### config.mk
export PLATFORM = ihp-sg13g2
export DESIGN_NAME = clk_div_prog_flat
export DESIGN_NICKNAME = d
export VERILOG_FILES = /design/src/rtl/clk_div_pkg.sv /design/src/rtl/clk_div_prog_if.sv /design/src/rtl/div_cfg_slot.sv /design/src/rtl/clk_div_prog.sv /design/src/flat_wrapper.sv
export SDC_FILE = /design/constraint.sdc
export NUM_CORES = 1
export LEC_CHECK = 0
export ABC_AREA = 1
export BUFFER_PORTS_ARGS = -buffer_cell sg13g2_buf_2
export CORE_MARGIN = 24
export CORE_UTILIZATION = 50
export CTS_CLUSTER_DIAMETER = 50
export DETAILED_ROUTE_END_ITERATION = 10
export GPL_TIMING_DRIVEN = 0
export PLACE_DENSITY = 0.8
export SLEW_MARGIN = 40
export SYNTH_ARGS = -nofsm -noshare
export SYNTH_HDL_FRONTEND = slang
export SYNTH_SLANG_ARGS = --single-unit
export TNS_END_PERCENT = 30
### constraint.sdc
create_clock -name sys_clk -period 1.3 [get_ports sys_clk]
set_input_delay 0.065 -clock sys_clk [delete_from_list [all_inputs] [get_ports sys_clk]]
set_output_delay 0.065 -clock sys_clk [all_outputs]
set_load 0.05 [all_outputs]
### src/rtl/clk_div_pkg.sv
// Shared constants and types for the programmable clock divider.
// The divider's cfg records are sized by PKG_CNT_W; retarget that value to change the width.
package clk_div_pkg;
  localparam int PKG_CNT_W    = 8;
  localparam int PKG_DEF_DIV  = 4;
  localparam int PKG_DEF_HIGH = 2;
  localparam int MIN_DIV      = 2;

  typedef struct packed {
    logic [PKG_CNT_W-1:0] div;
    logic [PKG_CNT_W-1:0] high;
  } div_cfg_t;

  typedef enum logic {SLOT_EMPTY = 1'b0, SLOT_FULL = 1'b1} slot_state_t;
endpackage

### src/rtl/clk_div_prog_if.sv
// Config request channel: divisor/high-time with valid/ready and a reject pulse.
interface clk_div_prog_if #(parameter int CNT_W = clk_div_pkg::PKG_CNT_W);
  logic             cfg_valid;
  logic             cfg_ready;
  logic             cfg_err;
  logic [CNT_W-1:0] div_in;
  logic [CNT_W-1:0] high_in;

  modport master (output cfg_valid, div_in, high_in, input cfg_ready, cfg_err);
  modport slave  (input cfg_valid, div_in, high_in, output cfg_ready, cfg_err);
endinterface

### src/rtl/div_cfg_slot.sv
// One-entry pending config slot: accepts legal requests, rejects div<2, frees on apply.
module div_cfg_slot import clk_div_pkg::*; #(
  parameter int CNT_W = PKG_CNT_W
) (
  input  logic             clk,
  input  logic             rst,
  input  logic             valid,
  input  logic [CNT_W-1:0] div_in,
  input  logic [CNT_W-1:0] high_in,
  input  logic             apply,
  output logic             ready,
  output logic             err,
  output logic             pend_vld,
  output div_cfg_t         pend
);
  slot_state_t state, state_nxt;
  logic        legal;

  assign legal    = (div_in >= CNT_W'(MIN_DIV));
  assign ready    = (state == SLOT_EMPTY);
  assign pend_vld = (state == SLOT_FULL);

  always_comb begin
    state_nxt = state;
    case (state)
      SLOT_EMPTY: if (valid && legal) state_nxt = SLOT_FULL;
      SLOT_FULL:  if (apply)          state_nxt = SLOT_EMPTY;
      default:                        state_nxt = SLOT_EMPTY;
    endcase
  end

  always_ff @(posedge clk or posedge rst) begin
    if (rst) begin
      state <= SLOT_EMPTY;
      err   <= 1'b0;
      pend  <= '0;
    end else begin
      state <= state_nxt;
      err   <= ready & valid & ~legal;
      if (ready && valid && legal) pend <= '{div: div_in, high: high_in};
    end
  end
endmodule

### src/rtl/clk_div_prog.sv
// Programmable divided clock with rise/fall strobes; new settings swap in only
// at a period boundary (or immediately while parked) so no runt pulse appears.
module clk_div_prog import clk_div_pkg::*; #(
  parameter int CNT_W    = PKG_CNT_W,
  parameter int DEF_DIV  = PKG_DEF_DIV,
  parameter int DEF_HIGH = PKG_DEF_HIGH
) (
  input  logic             sys_clk,
  input  logic             sys_rst,
  input  logic             en,
  clk_div_prog_if.slave    cfg,
  output logic             fen_clk,
  output logic             rise_tick,
  output logic             fall_tick,
  output logic [CNT_W-1:0] cur_div
);
  logic [CNT_W-1:0] cnt, cur_high;
  logic             wrap, apply, pend_vld, fen_nxt;
  div_cfg_t         pend;

  assign wrap    = (cnt == cur_div - CNT_W'(1));
  assign apply   = pend_vld & (~en | wrap);
  // output lags the counter by one cycle; parked forces low
  assign fen_nxt = en & (cnt < cur_high);

  div_cfg_slot #(.CNT_W(CNT_W)) u_slot (
    .clk      (sys_clk),
    .rst      (sys_rst),
    .valid    (cfg.cfg_valid),
    .div_in   (cfg.div_in),
    .high_in  (cfg.high_in),
    .apply    (apply),
    .ready    (cfg.cfg_ready),
    .err      (cfg.cfg_err),
    .pend_vld (pend_vld),
    .pend     (pend)
  );

  always_ff @(posedge sys_clk or posedge sys_rst) begin
    if (sys_rst) begin
      cnt       <= '0;
      fen_clk   <= 1'b0;
      rise_tick <= 1'b0;
      fall_tick <= 1'b0;
      cur_div   <= CNT_W'(DEF_DIV);
      cur_high  <= CNT_W'(DEF_HIGH);
    end else begin
      cnt       <= (!en || wrap) ? '0 : cnt + CNT_W'(1);
      fen_clk   <= fen_nxt;
      rise_tick <= fen_nxt & ~fen_clk;
      fall_tick <= ~fen_nxt & fen_clk;
      if (apply) begin
        cur_div  <= pend.div;
        cur_high <= pend.high;
      end
    end
  end
endmodule
### src/flat_wrapper.sv
// flat-port wrapper written by rule: the top's interface ports become plain ports
module clk_div_prog_flat import clk_div_pkg::*;
#(
  parameter int CNT_W    = PKG_CNT_W,
  parameter int DEF_DIV  = PKG_DEF_DIV,
  parameter int DEF_HIGH = PKG_DEF_HIGH
)
  (sys_clk, sys_rst, en, fen_clk, rise_tick, fall_tick, cur_div, cfg_cfg_valid, cfg_div_in, cfg_high_in, cfg_cfg_ready, cfg_cfg_err);
  clk_div_prog_if #(.CNT_W(CNT_W)) cfg_i ();
  input  logic sys_clk;
  input  logic sys_rst;
  input  logic en;
  output logic fen_clk;
  output logic rise_tick;
  output logic fall_tick;
  output logic [CNT_W-1:0] cur_div;
  input wire logic [$bits(cfg_i.cfg_valid)-1:0] cfg_cfg_valid;
  input wire logic [$bits(cfg_i.div_in)-1:0] cfg_div_in;
  input wire logic [$bits(cfg_i.high_in)-1:0] cfg_high_in;
  output wire logic [$bits(cfg_i.cfg_ready)-1:0] cfg_cfg_ready;
  output wire logic [$bits(cfg_i.cfg_err)-1:0] cfg_cfg_err;
  assign cfg_i.cfg_valid = cfg_cfg_valid;
  assign cfg_i.div_in = cfg_div_in;
  assign cfg_i.high_in = cfg_high_in;
  assign cfg_cfg_ready = cfg_i.cfg_ready;
  assign cfg_cfg_err = cfg_i.cfg_err;
  clk_div_prog #(.CNT_W(CNT_W), .DEF_DIV(DEF_DIV), .DEF_HIGH(DEF_HIGH)) u_core (.sys_clk(sys_clk), .sys_rst(sys_rst), .en(en), .cfg(cfg_i), .fen_clk(fen_clk), .rise_tick(rise_tick), .fall_tick(fall_tick), .cur_div(cur_div));
endmodule
==> results by group, run 1 <==
Detailed routing
  – Metal3 wire len: 2.943 mm
  – First DRT Iteration DRCs: 123
  – Wire length per cell after detailed routing: 21.73 um
  – ANT nets after route: 0
  – Via Count: 1775
  – DR WL Metal4: 267 um
  – Via density: 5.495
  – Drt total wl: 7.020 mm
  – Pre-Repair DR Iteration Count: 4
  – Residual DRC: 0
  – Metal2 wire length: 3.803 mm

Timing
  – Crit path time final: 1.469 ns
  – Final period util: 113.0%
  – Final setup vio count: 25
  – Fin Hold WS: 0.01963 ns
  – Final Skew: 0.004961 ns
  – F_max: 680.5 MHz
  – Max-fanout violation count: 0
  – Hold Fails Final Rpt: 0
  – Pins over their slew limit: 0
  – Slew headroom: 90.89%
  – Worst slew pin tran: 0.2284 ns
  – RSZ-0062 raised after global routing: true
  – Final worst slack: -0.1694 ns

Power
  – Worst IR Drop VDD: 5886 uV
  – Power Dens Cells: 881.1 mW/mm^2
  – Lkg Pwr: 186.5 nW

Synthesis
  – Synth warn: 1
  – Mapped Area: 0.003959 mm^2
  – Synth unique cells: 21
  – Yosys reg bits: 45
  – Post-synthesis sequential area ratio: 55.69%
  – Top-area cell type share of the netlist area: 55.69%
  – Synthesized instance count: 241
  – Synthesized area per cell: 16.43 um^2
  – Top cells by area, synth: dfrbpq_1 56%, nand2_1 8.1%, nand2_2 6.3%
  – Synth Net Count: 261
  – Synth area leader: dfrbpq_1

Setup path
  – Worst stage delay on the critical path: 0.19 ns
  – CP Cell Sequence: nor2_2 -> nand4_1 -> buf_2 -> buf_1 -> nand2_1 -> xnor2_1 -> nand2_1 -> nor2_2 -> nand3_1 -> nand2_2 -> buf_2 -> buf_8 -> nand3_1 -> nand2_2
  – Req. time, crit path: 1.42 ns
  – Slowest CP cell: dfrbpq_2
  – WP buf/inv: 4
  – Critical path capture point type: flop
  – Critical path type: reg2reg
  – Largest delay share family, worst path: simple AND/OR/NAND/NOR gates
  – CP max FO: 8
  – Arrival time worst endpoint: 1.58 ns
  – Setup crit start kind: flop

Global routing
  – Initial antenna violation count: 0
  – GRT Total Usage: 5.125%
  – Largest net degree at the start of global routing: 9
  – Vias in the first global route: 1764
  – Total grt overflow: 0
  – First-pass GRT wire length: 10.97 mm

Floorplanning
  – Full die area: 0.01876 mm^2
  – Chip width: 137.0 um
  – Num ports: 33
  – Row cnt: 22
  – Chip Height: 137.0 um
  – Core Region: 0.007385 mm^2
  – Initial cell density of the core: 53.61%
  – Tapcells: 0

Placement
  – IO Port Bufs: 32
  – GPL Wtd Cong: 0.4875
  – Hpwl dp: 5.116 mm
  – Placed instance count: 287

Cells and area
  – Fillcell total: 345
  – Final Non-Filler Cells: 323
  – Antenna diodes: 0
  – Register area: 0.002214 mm^2
  – Area of the multi-input gates: 0.001631 mm^2
  – Share of cells above drive strength 1: 31.89%
  – Area Growth Syn to Fin: 25.66%
  – Fin util: 67.37%
  – Fin nets: 338

Outcome
  – Failing checks: negative setup slack
  – Status: complete, but fails checks

Worst hold path
  – Worst hold path class: in2reg

CTS
  – CTS root buf: buf_4
  – Worst-path clk slew: 0.05 ns
  – Maximum root-to-sink buffer count: 2
  – CTS tree: done
  – H-tree depth: 3
  – Clock buffer count from CTS: 9
  – Clock sink total: 45
  – Latest clock arrival within the worst-skew pair: 0.23 ns

Job
  – Max Cap Viol: 0
-- routing by layer --
metal	global-route usage (%)	share of wire (%)	vias up
Metal3	7.759	42	51
Metal1	-	-	966
Metal4	0	3.8	3
Metal5	0	0.10	-
Metal2	13.36	54	755
-- worst paths after layout --
path	start	to	slack [ns]	depth (start not counted)
hold / removal	cfg_high_in[5]	u_core.u_slot.pend[5]	0.02	2
hold reg to reg	u_core.fen_clk	u_core.rise_tick	0.26	1
setup / recovery	u_core.cur_div[0]	u_core.cur_div[1]	-0.17	14
max in group asynchronous	sys_rst	u_core.u_slot.pend[6]	0.28	6
setup reg to reg	u_core.cur_div[0]	u_core.cur_div[1]	-0.17	14
min in group asynchronous	sys_rst	u_core.rise_tick	0.19	3
-- report_power, final --
part | switching [W] | total, W | internal [W]
Sequential | 0.000189 | 0.00256 | 0.00237
Combinational | 0.000691 | 0.00121 | 0.000521
Clock | 0.000315 | 0.000611 | 0.000296
-- sequential cells by signal, summed over array words and instances, names as in the netlist --
signal and count:
u_core.fall_tick 1, u_core.cnt 8, u_core.cur_high 8, u_core.fen_clk 1
u_core.u_slot.err 1, u_core.u_slot.pend_vld 1, u_core.u_slot.pend 16, u_core.rise_tick 1
u_core.cur_div 8
-- kinds of logic (layout without fill, tap and decap cells) --
kind of cell | after synthesis | in the layout | synth area share, %
buf+inv | 34 | 116 | 5.271
flops | 45 | 45 | 55.69
simple gates | 130 | 130 | 28.05
compound gates | 15 | 15 | 3.662
xor+xnor | 5 | 5 | 1.833
mux | 12 | 12 | 5.500
-- cells in the mapped netlist, drive strengths merged --
master and count:
xor2 1, o21ai 6, nor4 1, nand2 67
mux2 12, a21oi 4, a22oi 5, xnor2 4
nor2b 4, inv 27, nor3 6, nand4 1
dfrbpq 45, nand3 24, nand2b 1, buf 7
nor2 26
-- layout by cell type (no fill, tap or decap) --
cell           instances
dlygate4sd3_1          6
a22oi_1                5
o21ai_1                6
nand4_1                1
nor3_2                 6
nor2_1                19
nor4_2                 1
buf_2                 41
nor2b_1                4
mux2_1                12
nand2b_2               1
xnor2_1                4
buf_8                  4
nand2_1               42
a21oi_2                1
buf_16                 2
nand2_2               25
inv_1                 30
nor2_2                 7
buf_4                 10
xor2_1                 1
a21oi_1                3
dfrbpq_1              40
nand3_1               24
buf_1                 23
dfrbpq_2               5
-- stage by stage --
step	TNS (ns)	area, um^2	worst slack (ns)	total power (W)
6_report	-2.873	4975	-0.1694	0.004383
5_1_grt	-5.779	4975	-0.2782	0.004612
4_1_cts	-2.395	4808	-0.1510	0.004347
3_5_place_dp	-6.683	4371	-0.4286	0.003648
3_3_place_gp	-5.128	4269	-0.1776	0.003598
2_1_floorplan	-0.8269	3979	-0.08520	0.003351
-- timing repair --
action | 4_1_cts | 5_1_grt
resized for setup | 20 | 16
setup buffers | 10 | 4
endpoints found under the hold margin | 3 | 3
endpoints found under the setup margin | 33 | 37
hold buffers | 3 | 3
pin swaps | 10 | 9
-- layout make-up --
type,instances,area share (%)
multi-input cells,162,32.79
clock buffers,13,3.209
inverters,27,2.954
clock inverters,3,0.3282
plain buffers,7,1.751
flip-flops and latches,45,44.49
repair buffers,66,14.48
(Power assumes the default switching activity.)
==> run 2, diff against run 1 <==
- CORE_UTILIZATION: 50 -> 25
- CTS_BUF_LIST: default -> sg13g2_buf_8
- PLACE_DENSITY: 0.8 -> 0.45
==> run 2 against run 1 <==
  * The run still ends with negative setup slack unresolved
  * Global-route usage is 1.5 points lower
  * Clock power rose by 48%
  * Clock skew decreased by 0.0024 ns
  * Final cell count is 1.9% lower
  * Total power rose by 8.1%
  * Sequential power about the same
  * Cell area did not move
  * Die area is 61% higher
  * Critical path depth rose by 2
  * Fmax rose by 4.6%
  * Critical endpoint is now u_core.cur_div[2]
  * Highest routed layer is now Metal4
==> results by group, run 2 (same netlist as run 1, synthesis figures left out) <==
Outcome
  – Status: complete, but fails checks
  – Failing checks: negative setup slack

Setup path
  – R2R Setup Slk: -0.11 ns
  – Setup crit start kind: flop
  – Arrival time worst endpoint: 1.47 ns
  – Cells on worst reg2reg path: 16
  – Critical path type: reg2reg
  – Critical path capture point type: flop
  – Crit path top cell by count: nand2_2
  – WP buf/inv: 3
  – CP Cell Sequence: nor2_2 -> buf_1 -> xnor2_1 -> nand2_1 -> nand2_2 -> nand2_2 -> nor2_2 -> nand2_2 -> nor2_2 -> nand3_1 -> nand2_2 -> nand2_2 -> buf_8 -> buf_16 -> nand2_2 -> nand2_2
  – Largest delay share family, worst path: simple AND/OR/NAND/NOR gates
  – Req. time, crit path: 1.36 ns
  – CP max FO: 8
  – R2R Path End: u_core.cur_div[2]
  – Worst stage delay on the critical path: 0.19 ns
  – Worst r2r src: u_core.cur_div[1]
  – Slowest CP cell: dfrbpq_2

Floorplanning
  – Tapcells: 0
  – Chip width: 173.8 um
  – Initial cell density of the core: 26.03%
  – Core Region: 0.01521 mm^2
  – Chip Height: 173.8 um
  – Num ports: 33
  – Row cnt: 32
  – Full die area: 0.03022 mm^2

Cells and area
  – Fillcell total: 1006
  – Area of the multi-input gates: 0.001588 mm^2
  – Antenna diodes: 0
  – Area Growth Syn to Fin: 25.66%
  – Fin nets: 334
  – Share of cells above drive strength 1: 32.18%
  – Most frequent cells in the layout: 41 x buf_2, 40 x nand2_1, 40 x dfrbpq_1, 31 x inv_1, 27 x nand2_2
  – Commonest non-fill, non-tap cell in the layout: buf_2
  – Register area: 0.002214 mm^2
  – Reg with most FFs: u_core.u_slot.pend
  – Fin util: 32.71%
  – Max FFs per register: 16

Detailed routing
  – DR WL Metal4: 44 um
  – Drt total wl: 7.856 mm
  – Wire length per cell after detailed routing: 24.78 um
  – Metal3 wire len: 3.565 mm
  – Via density: 5.363
  – Metal2 wire length: 4.246 mm
  – ANT nets after route: 0
  – Residual DRC: 0
  – Via Count: 1700
  – First DRT Iteration DRCs: 68
  – Pre-Repair DR Iteration Count: 4

CTS
  – H-tree depth: 3
  – Latest clock arrival within the worst-skew pair: 0.18 ns
  – Maximum root-to-sink buffer count: 2
  – Worst-path clk slew: 0.03 ns
  – Clock sink total: 45
  – Clock buffer count from CTS: 9
  – CTS root buf: buf_8
  – CTS tree: done

Timing
  – Worst slew pin tran: 0.2622 ns
  – Pins over their slew limit: 0
  – Crit path time final: 1.405 ns
  – RSZ-0062 raised after global routing: true
  – Slew headroom: 89.54%
  – Final worst slack: -0.1052 ns
  – Max-fanout violation count: 0
  – F_max: 711.6 MHz
  – Final period util: 108.1%
  – Final setup vio count: 25
  – Hold Fails Final Rpt: 0
  – Final Skew: 0.002575 ns
  – Fin Hold WS: 0.05010 ns

Power
  – Power Dens Cells: 952.0 mW/mm^2
  – Final Power: 0.004736 W
  – Worst IR Drop VDD: 7110 uV
  – Lkg Pwr: 666.3 nW

Worst hold path
  – HP Start: cfg_high_in[1]
  – Hold path cells: 3
  – Worst hold path class: in2reg
  – Hold Path End: u_core.u_slot.pend[1]

Placement
  – Hpwl dp: 5.987 mm
  – IO Port Bufs: 32
  – GPL Wtd Cong: 0.4842

Global routing
  – GRT Total Usage: 3.641%
  – Vias in the first global route: 1819
  – First-pass GRT wire length: 12.19 mm
  – Largest net degree at the start of global routing: 9
  – Initial antenna violation count: 0
  – Total grt overflow: 0

Job
  – Max Cap Viol: 0
## run 2: cell count changes in the layout (fill, tap and decap cells not counted), sizes merged
cell | before | now
inv | 30 | 32
buf | 80 | 78
dlygate4sd3 | 6 | 0
## run 2: how the worst max path moves through the flow
stage                      start           endpoint  slack (ns)  cells after the start
2_1_floorplan  u_core.cur_div[1]  u_core.cur_div[5]       -0.09                     13
3_3_place_gp   u_core.cur_div[1]  u_core.cur_div[7]       -0.25                     13
3_5_place_dp   u_core.cur_div[1]  u_core.cur_div[3]       -0.48                     14
4_1_cts        u_core.cur_div[1]  u_core.cur_div[0]       -0.16                     14
5_1_grt        u_core.cur_div[1]  u_core.cur_div[2]       -0.24                     16
6_report       u_core.cur_div[1]  u_core.cur_div[2]       -0.11                     16
## run 2: area by class of cell
| type | instances | share of cell area (%) |
|---|---|---|
| sequential | 45 | 44.49 |
| multi-input combinational | 162 | 31.91 |
| timing repair buffer | 62 | 13.75 |
| clock buffer | 9 | 4.267 |
| inverter | 27 | 2.991 |
| buffer | 7 | 2.042 |
| clock inverter | 5 | 0.5470 |
## run 2: worst reg2reg max path: cells and delay by family (launching register included)
kind,cells,stage delay [ns]
XOR/XNOR,1,0.08
flip-flops,1,0.19
AND/OR/NAND/NOR,12,0.75
buffers and inverters,3,0.26
## run 2: per-layer routing
layer | GRT usage [%] | vias to the layer above | part of all wire, %
Metal5 | 0 | - | 0
Metal1 | - | 959 | -
Metal4 | 0 | 0 | 0.56
Metal2 | 8.749 | 735 | 54
Metal3 | 6.092 | 6 | 45
## run 2: timing repair
| action | in CTS | in global routing |
|---|---|---|
| endpoints found under the setup margin | 34 | 38 |
| pin swaps | 10 | 15 |
| hold buffers | 0 | 0 |
| endpoints found under the hold margin | 0 | 0 |
| resized for setup | 19 | 19 |
| setup buffers | 9 | 6 |
## run 2: stage by stage
| step | instance area [um^2] | setup TNS (ns) | instances | worst slack (ns) |
|---|---|---|---|---|
| 6_report | 4975 | -1.804 | 317 | -0.1052 |
| 5_1_grt | 4975 | -5.296 | 317 | -0.2430 |
| 4_1_cts | 4806 | -2.902 | 311 | -0.1616 |
| 3_5_place_dp | 4378 | -8.222 | 288 | -0.4816 |
| 3_3_place_gp | 4269 | -11.60 | 273 | -0.2548 |
| 2_1_floorplan | 3979 | -0.8269 | 241 | -0.08520 |
## run 2: where the power goes
group          internal, W  switching [W]
combinational     0.000558       0.000707
clock             0.000521       0.000381
sequential         0.00238       0.000191
